**src/rtl/rob_commit.sv**
```systemverilog
// rtl/rob_commit.sv - in-order commit unit: 8-entry ROB with out-of-order writeback and precise exceptions
module rob_commit #(
    parameter int DEPTH  = 8,
    parameter int DATA_W = 16
) (
    input  logic              clk,
    input  logic              reset,
    input  logic              alloc_req,
    output logic              alloc_ack,
    output logic [2:0]        alloc_tag,
    input  logic              wb_valid,
    input  logic [2:0]        wb_tag,
    input  logic [DATA_W-1:0] wb_result,
    input  logic [2:0]        wb_dest,
    input  logic              wb_we,
    input  logic [DATA_W-1:0] wb_pc,
    input  logic [1:0]        wb_ex_vector,
    output logic              commit_valid,
    output logic              commit_we,
    output logic [2:0]        commit_addr,
    output logic [DATA_W-1:0] commit_data,
    output logic              exc_valid,
    output logic [DATA_W-1:0] exc_pc,
    output logic [1:0]        exc_cause,
    output logic [3:0]        count,
    output logic              full,
    output logic              empty
);

    typedef enum logic {
        RUN   = 1'b0,
        FLUSH = 1'b1
    } state_t;

    state_t state_q, state_d;

    logic [DEPTH-1:0]  ent_alloc;
    logic [DEPTH-1:0]  ent_done;
    logic [DATA_W-1:0] ent_result [DEPTH];
    logic [2:0]        ent_dest   [DEPTH];
    logic              ent_we     [DEPTH];
    logic [DATA_W-1:0] ent_pc     [DEPTH];
    logic [1:0]        ent_ex     [DEPTH];

    logic [2:0] head;
    logic [2:0] tail;

    logic running;
    logic head_ready;
    logic exc_now;
    logic norm_commit;
    logic wb_accept;

    assign running     = (state_q == RUN);
    assign head_ready  = running & ent_alloc[head] & ent_done[head];
    assign exc_now     = head_ready & (ent_ex[head] != 2'b00);
    assign norm_commit = head_ready & (ent_ex[head] == 2'b00);

    // Grant looks at registered count only, so a same-cycle commit never frees a slot in a full ROB.
    assign alloc_ack = alloc_req & ~count[3] & running & ~exc_now;
    assign alloc_tag = tail;

    // A writeback to the slot being allocated this cycle belongs to a stale instruction.
    assign wb_accept = running & ~exc_now & wb_valid & ent_alloc[wb_tag] & ~ent_done[wb_tag]
                     & ~(alloc_ack & (wb_tag == tail));

    assign full  = (count == 4'd8);
    assign empty = (count == 4'd0);

    always_comb begin
        state_d = state_q;
        case (state_q)
            RUN:     if (exc_now) state_d = FLUSH;
            FLUSH:   state_d = RUN;
            default: state_d = RUN;
        endcase
    end

    always_ff @(posedge clk or negedge reset) begin
        if (!reset) begin
            state_q <= RUN;
        end else begin
            state_q <= state_d;
        end
    end

    always_ff @(posedge clk or negedge reset) begin
        if (!reset) begin
            ent_alloc <= '0;
            ent_done  <= '0;
            head      <= 3'd0;
            tail      <= 3'd0;
            count     <= 4'd0;
        end else if (exc_now) begin
            ent_alloc <= '0;
            ent_done  <= '0;
            head      <= 3'd0;
            tail      <= 3'd0;
            count     <= 4'd0;
        end else begin
            if (norm_commit) begin
                ent_alloc[head] <= 1'b0;
                ent_done[head]  <= 1'b0;
                head            <= head + 3'd1;
            end
            if (alloc_ack) begin
                ent_alloc[tail] <= 1'b1;
                ent_done[tail]  <= 1'b0;
                tail            <= tail + 3'd1;
            end
            if (wb_accept) begin
                ent_done[wb_tag] <= 1'b1;
            end
            count <= count + {3'b000, alloc_ack} - {3'b000, norm_commit};
        end
    end

    // Payload is qualified by alloc/done, so it needs no reset.
    always_ff @(posedge clk) begin
        if (wb_accept) begin
            ent_result[wb_tag] <= wb_result;
            ent_dest[wb_tag]   <= wb_dest;
            ent_we[wb_tag]     <= wb_we;
            ent_pc[wb_tag]     <= wb_pc;
            ent_ex[wb_tag]     <= wb_ex_vector;
        end
    end

    always_ff @(posedge clk or negedge reset) begin
        if (!reset) begin
            commit_valid <= 1'b0;
            commit_we    <= 1'b0;
            commit_addr  <= 3'd0;
            commit_data  <= '0;
            exc_valid    <= 1'b0;
            exc_pc       <= '0;
            exc_cause    <= 2'b00;
        end else begin
            commit_valid <= norm_commit;
            commit_we    <= norm_commit & ent_we[head];
            commit_addr  <= norm_commit ? ent_dest[head] : 3'd0;
            commit_data  <= norm_commit ? ent_result[head] : '0;
            exc_valid    <= exc_now;
            exc_pc       <= exc_now ? ent_pc[head] : '0;
            exc_cause    <= exc_now ? ent_ex[head] : 2'b00;
        end
    end

    a_count_range: assert property (@(posedge clk) disable iff (!reset) count <= 4'd8);
    a_no_underflow: assert property (@(posedge clk) disable iff (!reset) !(norm_commit && count == 4'd0));
    a_ptr_consistent: assert property (@(posedge clk) disable iff (!reset)
        (head != tail) || (count == 4'd0) || (count == 4'd8));
    a_empty_quiet: assert property (@(posedge clk) disable iff (!reset) empty |=> !commit_valid);

endmodule

```
**config.mk**
```make
export PLATFORM = ihp-sg13g2
export DESIGN_NAME = rob_commit
export DESIGN_NICKNAME = d
export VERILOG_FILES = /design/src/rtl/rob_commit.sv
export SDC_FILE = /design/constraint.sdc
export NUM_CORES = 1
export LEC_CHECK = 0
export BUFFER_PORTS_ARGS = -buffer_cell sg13g2_buf_2
export CORE_ASPECT_RATIO = 0.5
export CORE_MARGIN = 20
export CORE_UTILIZATION = 58
export DETAILED_ROUTE_END_ITERATION = 10
export PLACE_DENSITY = 0.79
export RECOVER_POWER = 50
export SLEW_MARGIN = 5
export SYNTH_ARGS = -nofsm -noshare
export SYNTH_HDL_FRONTEND = slang
export SYNTH_SLANG_ARGS = --single-unit
```
**constraint.sdc**
```tcl
create_clock -name clk -period 2.6 [get_ports clk]
set_input_delay 0.39 -clock clk [delete_from_list [all_inputs] [get_ports clk]]
set_output_delay 0.39 -clock clk [all_outputs]
set_load 0.05 [all_outputs]
```
==> results.py, run 1 <==
metrics = {
    "status": {
        "run_status": "complete, no violations",
    },
    "routing": {
        "antenna_left": 0,
        "wl_mm": 52.37,
        "first_iter_violations": 426,
        "via_per_inst": 6.084,
        "num_vias": 10038,
        "first_pass_iters": 4,
        "avgRoutedWirePerCell_microns": 31.74,
        "drc": 0,
    },
    "clocking": {
        "clk_latency_ns": 0.28,
        "clk_path_buf_depth": 3,
        "cts_max_level": 3,
        "cts.sinks": 370,
        "cts_buffers": 56,
        "cts_tree": "built",
        "root_buffer": "buf_16",
        "path_clk_slew_ns": 0.03,
        "cts_setup_buffers": 0,
    },
    "min_path": {
        "hold_path.class": "register to register",
    },
    "synthesis": {
        "synthCells": 1198,
        "ys_seq_area_frac": 0.5738,
        "synth_top_area_frac": 0.5738,
        "yosysUniqueCellTypes": 29,
        "yosysWarnings": 1,
        "yosys-top-cells-area": "dfrbpq_1 57%, mux2_1 18%, mux4_1 8.7%",
        "ys_ff_latch": 370,
        "syn_area_sq_um": 31590,
        "yosys.area.top_type": "dfrbpq_1",
        "avgSynthCellArea_sq_um": 26.37,
    },
    "job": {
        "maxCapViolCount": 0,
    },
    "sta": {
        "timing.final.crit_share": 0.9224,
        "worstMarginPinSlew_ns": 0.3976,
        "finClkSkew_ns": 0.007249,
        "drv_fanout": 0,
        "setup_violations": 0,
        "min_period_ns": 2.398,
        "finalSetupTns_ns": 0,
        "drv_slew": 0,
        "rsz0062_at_grt": "no",
        "finalHoldViolations": 0,
        "fmax_ghz": 0.4170,
        "relSlewSlack": 0.8414,
    },
    "setup_path": {
        "r2r-start": "head[0]",
        "path_depth": 9,
        "crit_chain": "buf_1, buf_1, nand3_1, a21o_1, a221oi_1, nand3_1, buf_1, buf_1, a21oi_1",
        "max_stage_delay_ns": 0.38,
        "critPathCaptureType": "register",
        "critPathCapture": "commit_data[7]",
        "ff2ff_setup_slack_ns": 0.20,
        "slowest_stage": "nand3_1",
        "crit_top_cell": "buf_1",
        "ff2ff_path_depth": 9,
        "critPathBufInv": 4,
        "worstSetupStartpointType": "register",
        "worstPathArrival_ns": 2.52,
        "worstPathMaxFanout": 8,
        "worstReg2RegEnd": "commit_data[7]",
        "worst-setup-path-type": "register to register",
        "cp.required_ns": 2.72,
        "crit_start": "head[0]",
        "critPathTopFamily": "buffers and inverters",
    },
    "floorplan": {
        "num_rows": 42,
        "taps": 0,
        "boundaryPins": 95,
        "die_area_sq_um": 75860,
        "start_util": 0.6033,
        "core_sq_um": 52350,
        "fp.dieH_microns": 205.0,
        "fp.dieW_microns": 370.0,
    },
    "global_routing": {
        "use_metal3": 0.1451,
        "use_metal2": 0.2219,
        "grt_usage": 0.08975,
        "grt_overflow_total": 0,
        "grt_pass1_vias": 10964,
        "grt_pass1_wl_mm": 80.79,
        "grt_max_degree": 9,
        "grtUsagemetal4": 0.0002256,
        "busiest_layer": "Metal2",
        "antenna_found_initial": 0,
    },
    "place": {
        "post-dp-hpwl_mm": 39.02,
        "io_buffers": 94,
        "placed_cells": 1592,
        "place_congestion": 0.4741,
    },
    "layout": {
        "mostFrequentLayoutCells": "370 x dfrbpq_1, 314 x mux2_1, 304 x tiehi",
        "diodes": 0,
        "final_common_cell": "dfrbpq_1",
        "fin_cells": 1650,
        "drive_above_1_share": 0.07879,
        "finalNetCount": 1695,
        "areaGrowthSynthToFinish_pct": 14.15,
    },
    "pwr": {
        "static-leakage-power_nw": 1291,
        "ir_worst_vdd_uv": 13490,
        "p_per_area_nw_per_um2": 620.3,
    },
}
==> area by class of cell <==
cell class,instances,area [sq um]
Tie cell,304,2206
Inverter,14,88.91
Sequential cell,370,18130
Multi-Input combinational cell,684,11170
Clock buffer,58,2631
Timing Repair Buffer,220,1834
Fill cell,2161,16300
==> per-layer routing <==
metal,part of all wire,routed length [microns]
Metal5,0.00082,43
Metal2,0.54,28500
Metal4,0.018,919
Metal3,0.44,22910
==> synth_stat cells (all sizes together) <==
| cell type | number |
|---|---|
| mux4 | 72 |
| nand3 | 18 |
| nand2b | 7 |
| nor2b | 28 |
| o21ai | 13 |
| nand3b | 7 |
| a22oi | 12 |
| dfrbpq | 370 |
| inv | 14 |
| nor4 | 2 |
| tiehi | 1 |
| a21o | 9 |
| xor2 | 2 |
| nor3 | 7 |
| nand2 | 63 |
| xnor2 | 4 |
| or2 | 3 |
| nor2 | 33 |
| mux2 | 314 |
| a221oi | 8 |
| nand4 | 7 |
| a21oi | 54 |
| buf | 129 |
| and2 | 21 |
==> worst reg2reg max path: cells and delay by family (launching register included) <==
family                 cells  stage delay, ns
buffers and inverters      4            0.87
AO/OA/AOI/OAI              3            0.58
AND/OR/NAND/NOR            2            0.48
flip-flops                 1            0.32
==> kinds of logic after synthesis <==
group | synth area share
buf+inv | 0.07249
xor+xnor | 0.002757
mux | 0.2672
compound gates | 0.03066
flops | 0.5738
other cells | 0.0002298
simple gates | 0.05279
==> where the power goes <==
part	switching (mW)	internal, mW
logic	2.43	3.01
registers	0.931	11.1
clock network	1.63	3.24
total	4.99	17.4
==> how the worst min path moves through the flow <==
stage	from	to	slack, ns	cells after the start
CTS	reset	alloc_tag[0]	0.32	1
finish	ent_pc[2][0]	ent_pc[2][0]	0.31	1
global route	ent_result[5][3]	ent_result[5][3]	0.32	1
floorplan	ent_alloc[1]	ent_alloc[1]	0.28	2
detailed placement	ent_pc[1][11]	ent_pc[1][11]	0.31	1
global placement	ent_alloc[6]	ent_alloc[6]	0.31	2
==> registers in the layout (all words and copies together) (netlist names), 4 cells and up <==
register,count
commit_data,16
count,4
ent_alloc,8
ent_dest,24
ent_done,8
ent_ex,16
ent_pc,128
ent_result,128
ent_we,8
exc_pc,16
==> per-stage QoR <==
step	hold slack (ns)	area (sq um)	utilization	setup slack [ns]	total power, mW
6_report	0.3150	36060	0.6887	0.2018	22.37
5_1_grt	0.3215	36060	0.6887	0.03163	23.21
4_1_cts	0.3162	36220	0.6918	0.1066	22.48
3_5_place_dp	0.3092	33580	0.6415	0.3126	17.56
3_3_place_gp	0.3069	33580	0.6415	0.3053	17.33
2_1_floorplan	0.2772	33790	-	0.5361	16.25
==> timing repair <==
| item | 4_1_cts | 5_1_grt |
|---|---|---|
| resized for setup | 0 | 1 |
| endpoints found under the setup margin | 0 | 1 |
| hold buffers | 0 | 0 |
(Power assumes the default switching activity.)
==> run 2, diff against run 1 <==
Settings changed: SETUP_SLACK_MARGIN from default to 0.5.
==> run 2 against run 1 <==
Register-to-register slack improved by 0.16 ns; combinational power rose by 2%; fmax rose by 7.1%; power rose by 0.45%; clock skew barely moved; clock-buffer cell count did not move; worst hold slack got worse by 0.00088 ns; sequential power barely moved; clock power barely moved; core utilization rose by 0.73 points.
==> results.py, run 2 (synthesis results as in run 1) <==
metrics = {
    "setup_path": {
        "crit_top_cell": "buf_1",
        "worst-setup-path-type": "register to register",
        "critPathBufInv": 5,
        "cp.required_ns": 2.75,
        "crit_chain": "buf_1, nor2b_1, a221oi_1, and2_1, a221oi_1, buf_1, nor4_2, buf_1, and2_1, buf_4, buf_4, mux2_1",
        "critPathTopFamily": "buffers and inverters",
        "slowest_stage": "dfrbpq_1",
        "worstSetupStartpointType": "register",
        "critPathCaptureType": "register",
        "worstPathArrival_ns": 2.39,
        "max_stage_delay_ns": 0.32,
        "worstPathMaxFanout": 8,
    },
    "sta": {
        "finalWorstSetupSlack_ns": 0.3610,
        "relSlewSlack": 0.8635,
        "finalSetupTns_ns": 0,
        "min_period_ns": 2.239,
        "rsz0062_at_grt": "yes",
        "fmax_ghz": 0.4466,
        "setup_violations": 0,
        "finalHoldViolations": 0,
        "whs_ns": 0.3141,
        "drv_slew": 0,
        "worstMarginPinSlew_ns": 0.3421,
        "drv_fanout": 0,
        "finClkSkew_ns": 0.007023,
        "timing.final.crit_share": 0.8612,
    },
    "layout": {
        "biggestRegsByFlops": "ent_pc: 128 flops, ent_result: 128 flops, ent_dest: 24 flops",
        "fin_cells": 1668,
        "final_common_cell": "dfrbpq_1",
        "finalNetCount": 1713,
        "mostFrequentLayoutCells": "368 x dfrbpq_1, 314 x mux2_1, 304 x tiehi",
        "areaGrowthSynthToFinish_pct": 15.36,
        "final_util": 0.6960,
        "drive_above_1_share": 0.09532,
        "diodes": 0,
        "stdcell_area_sq_um": 36440,
        "fill_cells": 2144,
    },
    "floorplan": {
        "boundaryPins": 95,
        "taps": 0,
        "fp.dieW_microns": 370.0,
        "fp.dieH_microns": 205.0,
        "start_util": 0.6033,
        "die_area_sq_um": 75860,
        "core_sq_um": 52350,
        "num_rows": 42,
    },
    "clocking": {
        "cts_buffers": 56,
        "cts_max_level": 3,
        "cts_tree": "built",
        "cts_hold_buffers": 0,
        "cts.sinks": 370,
        "root_buffer": "buf_16",
        "clk_latency_ns": 0.28,
        "clk_path_buf_depth": 3,
        "path_clk_slew_ns": 0.03,
    },
    "pwr": {
        "p_int_mw": 17.43,
        "power.net_switching_mw": 5.032,
        "p_total_mw": 22.47,
        "p_clk_frac": 0.217,
        "swShare": 0.2240,
        "ir_worst_vdd_uv": 13590,
        "static-leakage-power_nw": 1276,
        "power_frac_comb": 0.246,
        "p_seq_frac": 0.537,
        "p_per_area_nw_per_um2": 616.6,
    },
    "routing": {
        "drc": 0,
        "wl_mm": 52.79,
        "wl_metal4_microns": 947,
        "antenna_left": 0,
        "via_per_inst": 6.100,
        "first_iter_violations": 422,
        "wl_metal2_mm": 28.75,
        "num_vias": 10174,
        "avgRoutedWirePerCell_microns": 31.65,
        "wl_metal3_mm": 23.06,
        "first_pass_iters": 4,
    },
    "global_routing": {
        "antenna_found_initial": 0,
        "grt_max_degree": 9,
        "grt_overflow_total": 0,
        "grt_usage": 0.08989,
        "grt_pass1_wl_mm": 80.91,
        "grt_pass1_vias": 11001,
    },
    "place": {
        "io_buffers": 94,
        "dp_slack_ns": 0.3126,
        "placed_cells": 1592,
        "dpl_cell_area_sq_um": 33580,
        "place_congestion": 0.4741,
        "post-dp-hpwl_mm": 39.02,
    },
    "job": {
        "maxCapViolCount": 0,
    },
    "min_path": {
        "hold_path.class": "register to register",
    },
    "status": {
        "run_status": "complete, no violations",
    },
}
-- run 2: cell type report --
cell class / count / area (sq um) / area share
tie: 304 / 2206 / 0.06055
sequential: 370 / 18130 / 0.4975
timing repair buffer: 238 / 2210 / 0.06065
clock buffer: 58 / 2631 / 0.07220
multi-input combinational: 684 / 11170 / 0.3066
inverter: 14 / 90.72 / 0.002490
-- run 2: timing repair --
item	in CTS	in global routing
setup buffers	6	12
resized for setup	12	40
pin swaps	4	6
cloned	0	0
endpoints found under the setup margin	284	293
-- run 2: path summary, 6_finish.rpt --
kind	start	to	slack, ns	cells past startpoint
worst max-delay path	head[0]	ent_result[5][10]	0.36	12
worst min-delay path	ent_pc[1][9]	ent_pc[1][9]	0.31	1
worst max register to register	head[0]	ent_result[5][10]	0.36	12
worst min register to register	ent_pc[1][9]	ent_pc[1][9]	0.31	1
max in group asynchronous	reset	commit_data[6]	1.36	4
min in group asynchronous	reset	alloc_tag[0]	0.48	1
-- run 2: worst reg2reg max path: cells and delay by family (launching register included) --
| family | cells | stage delay (ns) |
|---|---|---|
| buffers and inverters | 5 | 0.80 |
| AO/OA/AOI/OAI | 2 | 0.29 |
| flip-flops | 1 | 0.32 |
| multiplexers | 1 | 0.17 |
| AND/OR/NAND/NOR | 4 | 0.55 |
-- run 2: power groups by stage --
stage | logic [mW] | clock network, mW | registers (mW)
2_1_floorplan | 4.26 | 0 | 12.0
3_3_place_gp | 5.33 | 0 | 12.0
3_5_place_dp | 5.44 | 0 | 12.1
4_1_cts | 5.54 | 4.91 | 12.1
5_1_grt | 5.96 | 5.09 | 12.2
6_report | 5.54 | 4.87 | 12.1
-- run 2: per-layer routing --
layer / track usage / part of all wire
Metal5: 0 / 0.00049
Metal4: 0.0009025 / 0.018
Metal3: 0.1453 / 0.44
Metal2: 0.2216 / 0.54
==> run 3, diff against run 2 <==
==> constraint.sdc (replaced) <==
create_clock -name clk -period 2.6 [get_ports clk]
set_input_delay 0.26 -clock clk [delete_from_list [all_inputs] [get_ports clk]]
set_output_delay 0.26 -clock clk [all_outputs]
set_load 0.05 [all_outputs]
==> run 3 against run 2 <==
Clock power barely moved; clock-buffer cell count did not move; non-clock buffer count fell by 3; sequential share of layout area rose by 0.067 points; sequential power barely moved; global-route usage rose by 0.23 points; final cell count fell by 0.18%; largest cell class unchanged; design area fell by 0.13%; critical path type unchanged; register-to-register slack got worse by 0.03 ns.
==> results.py, run 3 (synthesis results as in run 1) <==
metrics = {
    "job": {
        "maxCapViolCount": 0,
    },
    "clocking": {
        "cts_buffers": 56,
        "cts_max_level": 3,
        "cts_tree": "built",
        "path_clk_slew_ns": 0.02,
        "root_buffer": "buf_16",
        "cts.sinks": 370,
        "clk_path_buf_depth": 3,
        "clk_latency_ns": 0.28,
    },
    "floorplan": {
        "fp.dieW_microns": 370.0,
        "num_rows": 42,
        "boundaryPins": 95,
        "start_util": 0.6033,
        "fp.dieH_microns": 205.0,
        "core_sq_um": 52350,
        "taps": 0,
        "die_area_sq_um": 75860,
    },
    "setup_path": {
        "r2r-start": "head[0]",
        "worstReg2RegEnd": "ent_pc[6][0]",
        "worstPathArrival_ns": 2.42,
        "ff2ff_setup_slack_ns": 0.33,
        "worst-setup-path-type": "register to register",
        "worstPathMaxFanout": 8,
        "critPathCaptureType": "register",
        "worstSetupStartpointType": "register",
        "ff2ff_path_depth": 10,
        "cp.required_ns": 2.76,
    },
    "layout": {
        "diodes": 0,
        "stdcell_area_sq_um": 36390,
        "areaGrowthSynthToFinish_pct": 15.20,
        "biggestRegsByFlops": "ent_pc: 128 flops, ent_result: 128 flops, ent_dest: 24 flops",
        "drive_above_1_share": 0.09850,
        "final_common_cell": "dfrbpq_1",
        "mostFrequentLayoutCells": "368 x dfrbpq_1, 314 x mux2_1, 304 x tiehi",
        "fill_cells": 2159,
        "finalNetCount": 1710,
    },
    "min_path": {
        "min_from": "wb_result[1]",
        "hold_path.class": "input port to register",
        "whs_path_depth": 2,
        "hold_end": "ent_result[2][1]",
    },
    "sta": {
        "worstMarginPinSlew_ns": 0.4029,
        "finalWorstSetupSlack_ns": 0.3320,
        "drv_fanout": 0,
        "timing.final.crit_share": 0.8723,
        "finalHoldViolations": 0,
        "rsz0062_at_grt": "yes",
        "finClkSkew_ns": 0.007080,
        "finalSetupTns_ns": 0,
        "fmax_ghz": 0.4409,
        "setup_violations": 0,
        "drv_slew": 0,
        "min_period_ns": 2.268,
        "whs_ns": 0.2311,
        "relSlewSlack": 0.8393,
    },
    "pwr": {
        "p_per_area_nw_per_um2": 619.3,
        "p_total_mw": 22.54,
        "swShare": 0.2265,
        "power.net_switching_mw": 5.105,
        "ir_worst_vdd_uv": 5898,
        "p_seq_frac": 0.535,
        "static-leakage-power_nw": 1277,
        "power_frac_comb": 0.247,
        "p_int_mw": 17.43,
        "p_clk_frac": 0.218,
    },
    "global_routing": {
        "grt_usage": 0.09224,
        "grt_max_degree": 9,
        "grt_pass1_wl_mm": 82.97,
        "grt_pass1_vias": 11178,
        "grt_overflow_total": 0,
        "antenna_found_initial": 0,
    },
    "status": {
        "run_status": "complete, no violations",
    },
    "place": {
        "dpl_cell_area_sq_um": 33470,
        "dp_slack_ns": 0.3176,
        "post-dp-hpwl_mm": 39.17,
        "io_buffers": 94,
        "place_congestion": 0.4752,
    },
    "routing": {
        "first_iter_violations": 414,
        "avgRoutedWirePerCell_microns": 32.50,
        "antenna_left": 0,
        "num_vias": 10282,
        "first_pass_iters": 4,
        "wl_mm": 54.12,
        "drc": 0,
        "via_per_inst": 6.175,
    },
}
[run 3: changes by cell type in the layout (fill, tap and decap cells not counted), sizes merged]
cell / delta
buf: -3
[run 3: worst max-delay path, stage by stage, from the launching register on]
cell	delay, ns
dfrbpq_1	0.27
buf_1	0.18
and2_1	0.19
a221oi_1	0.26
a221oi_1	0.23
nor4_2	0.15
buf_1	0.16
and2_1	0.23
buf_8	0.15
buf_4	0.15
mux2_1	0.18
[run 3: worst max-delay path by stage]
stage / slack, ns / to / from
6_report: 0.33 / ent_pc[6][0] / head[0]
5_1_grt: 0.25 / ent_pc[6][0] / head[0]
4_1_cts: 0.48 / alloc_ack / head[1]
3_5_place_dp: 0.32 / ent_result[4][11] / head[0]
3_3_place_gp: 0.39 / commit_addr[1] / head[2]
2_1_floorplan: 0.67 / alloc_ack / head[1]
[run 3: power by group through the flow]
stage | Combinational, mW | Sequential [mW] | Clock (mW)
finish | 5.58 | 12.1 | 4.90
global route | 5.99 | 12.2 | 5.12
CTS | 5.57 | 12.1 | 4.92
detailed placement | 5.46 | 12.1 | 0
global placement | 5.34 | 12.0 | 0
floorplan | 4.26 | 12.0 | 0
[run 3: final cells by class]
type	count	area [sq um]	share of cell area
sequential	370	18130	0.4982
multi-input combinational	684	11170	0.3071
timing repair buffer	235	2156	0.05923
inverter	14	92.53	0.002543
tie	304	2206	0.06063
clock buffer	58	2631	0.07230
[run 3: stage by stage]
stage,utilization,cells
after CTS,0.6926,1659
after floorplan,-,1501
final,0.6951,1665
after global placement,0.6393,1591
after global routing,0.6951,1665
after detailed placement,0.6393,1591
[run 3: per-layer routing]
layer	vias to the layer above	track usage	wire (microns)
Metal5	-	0	75
Metal4	6	0.0001128	1084
Metal3	199	0.1475	23340
Metal2	4802	0.2303	29620
Metal1	5275	-	-
[run 3: what timing repair did]
item / in CTS / in global routing
resized for setup: 25 / 43
hold buffers: 0 / 0
pin swaps: 7 / 4
setup buffers: 10 / 6
endpoints found under the setup margin: 305 / 285
gates cloned: 0 / 0
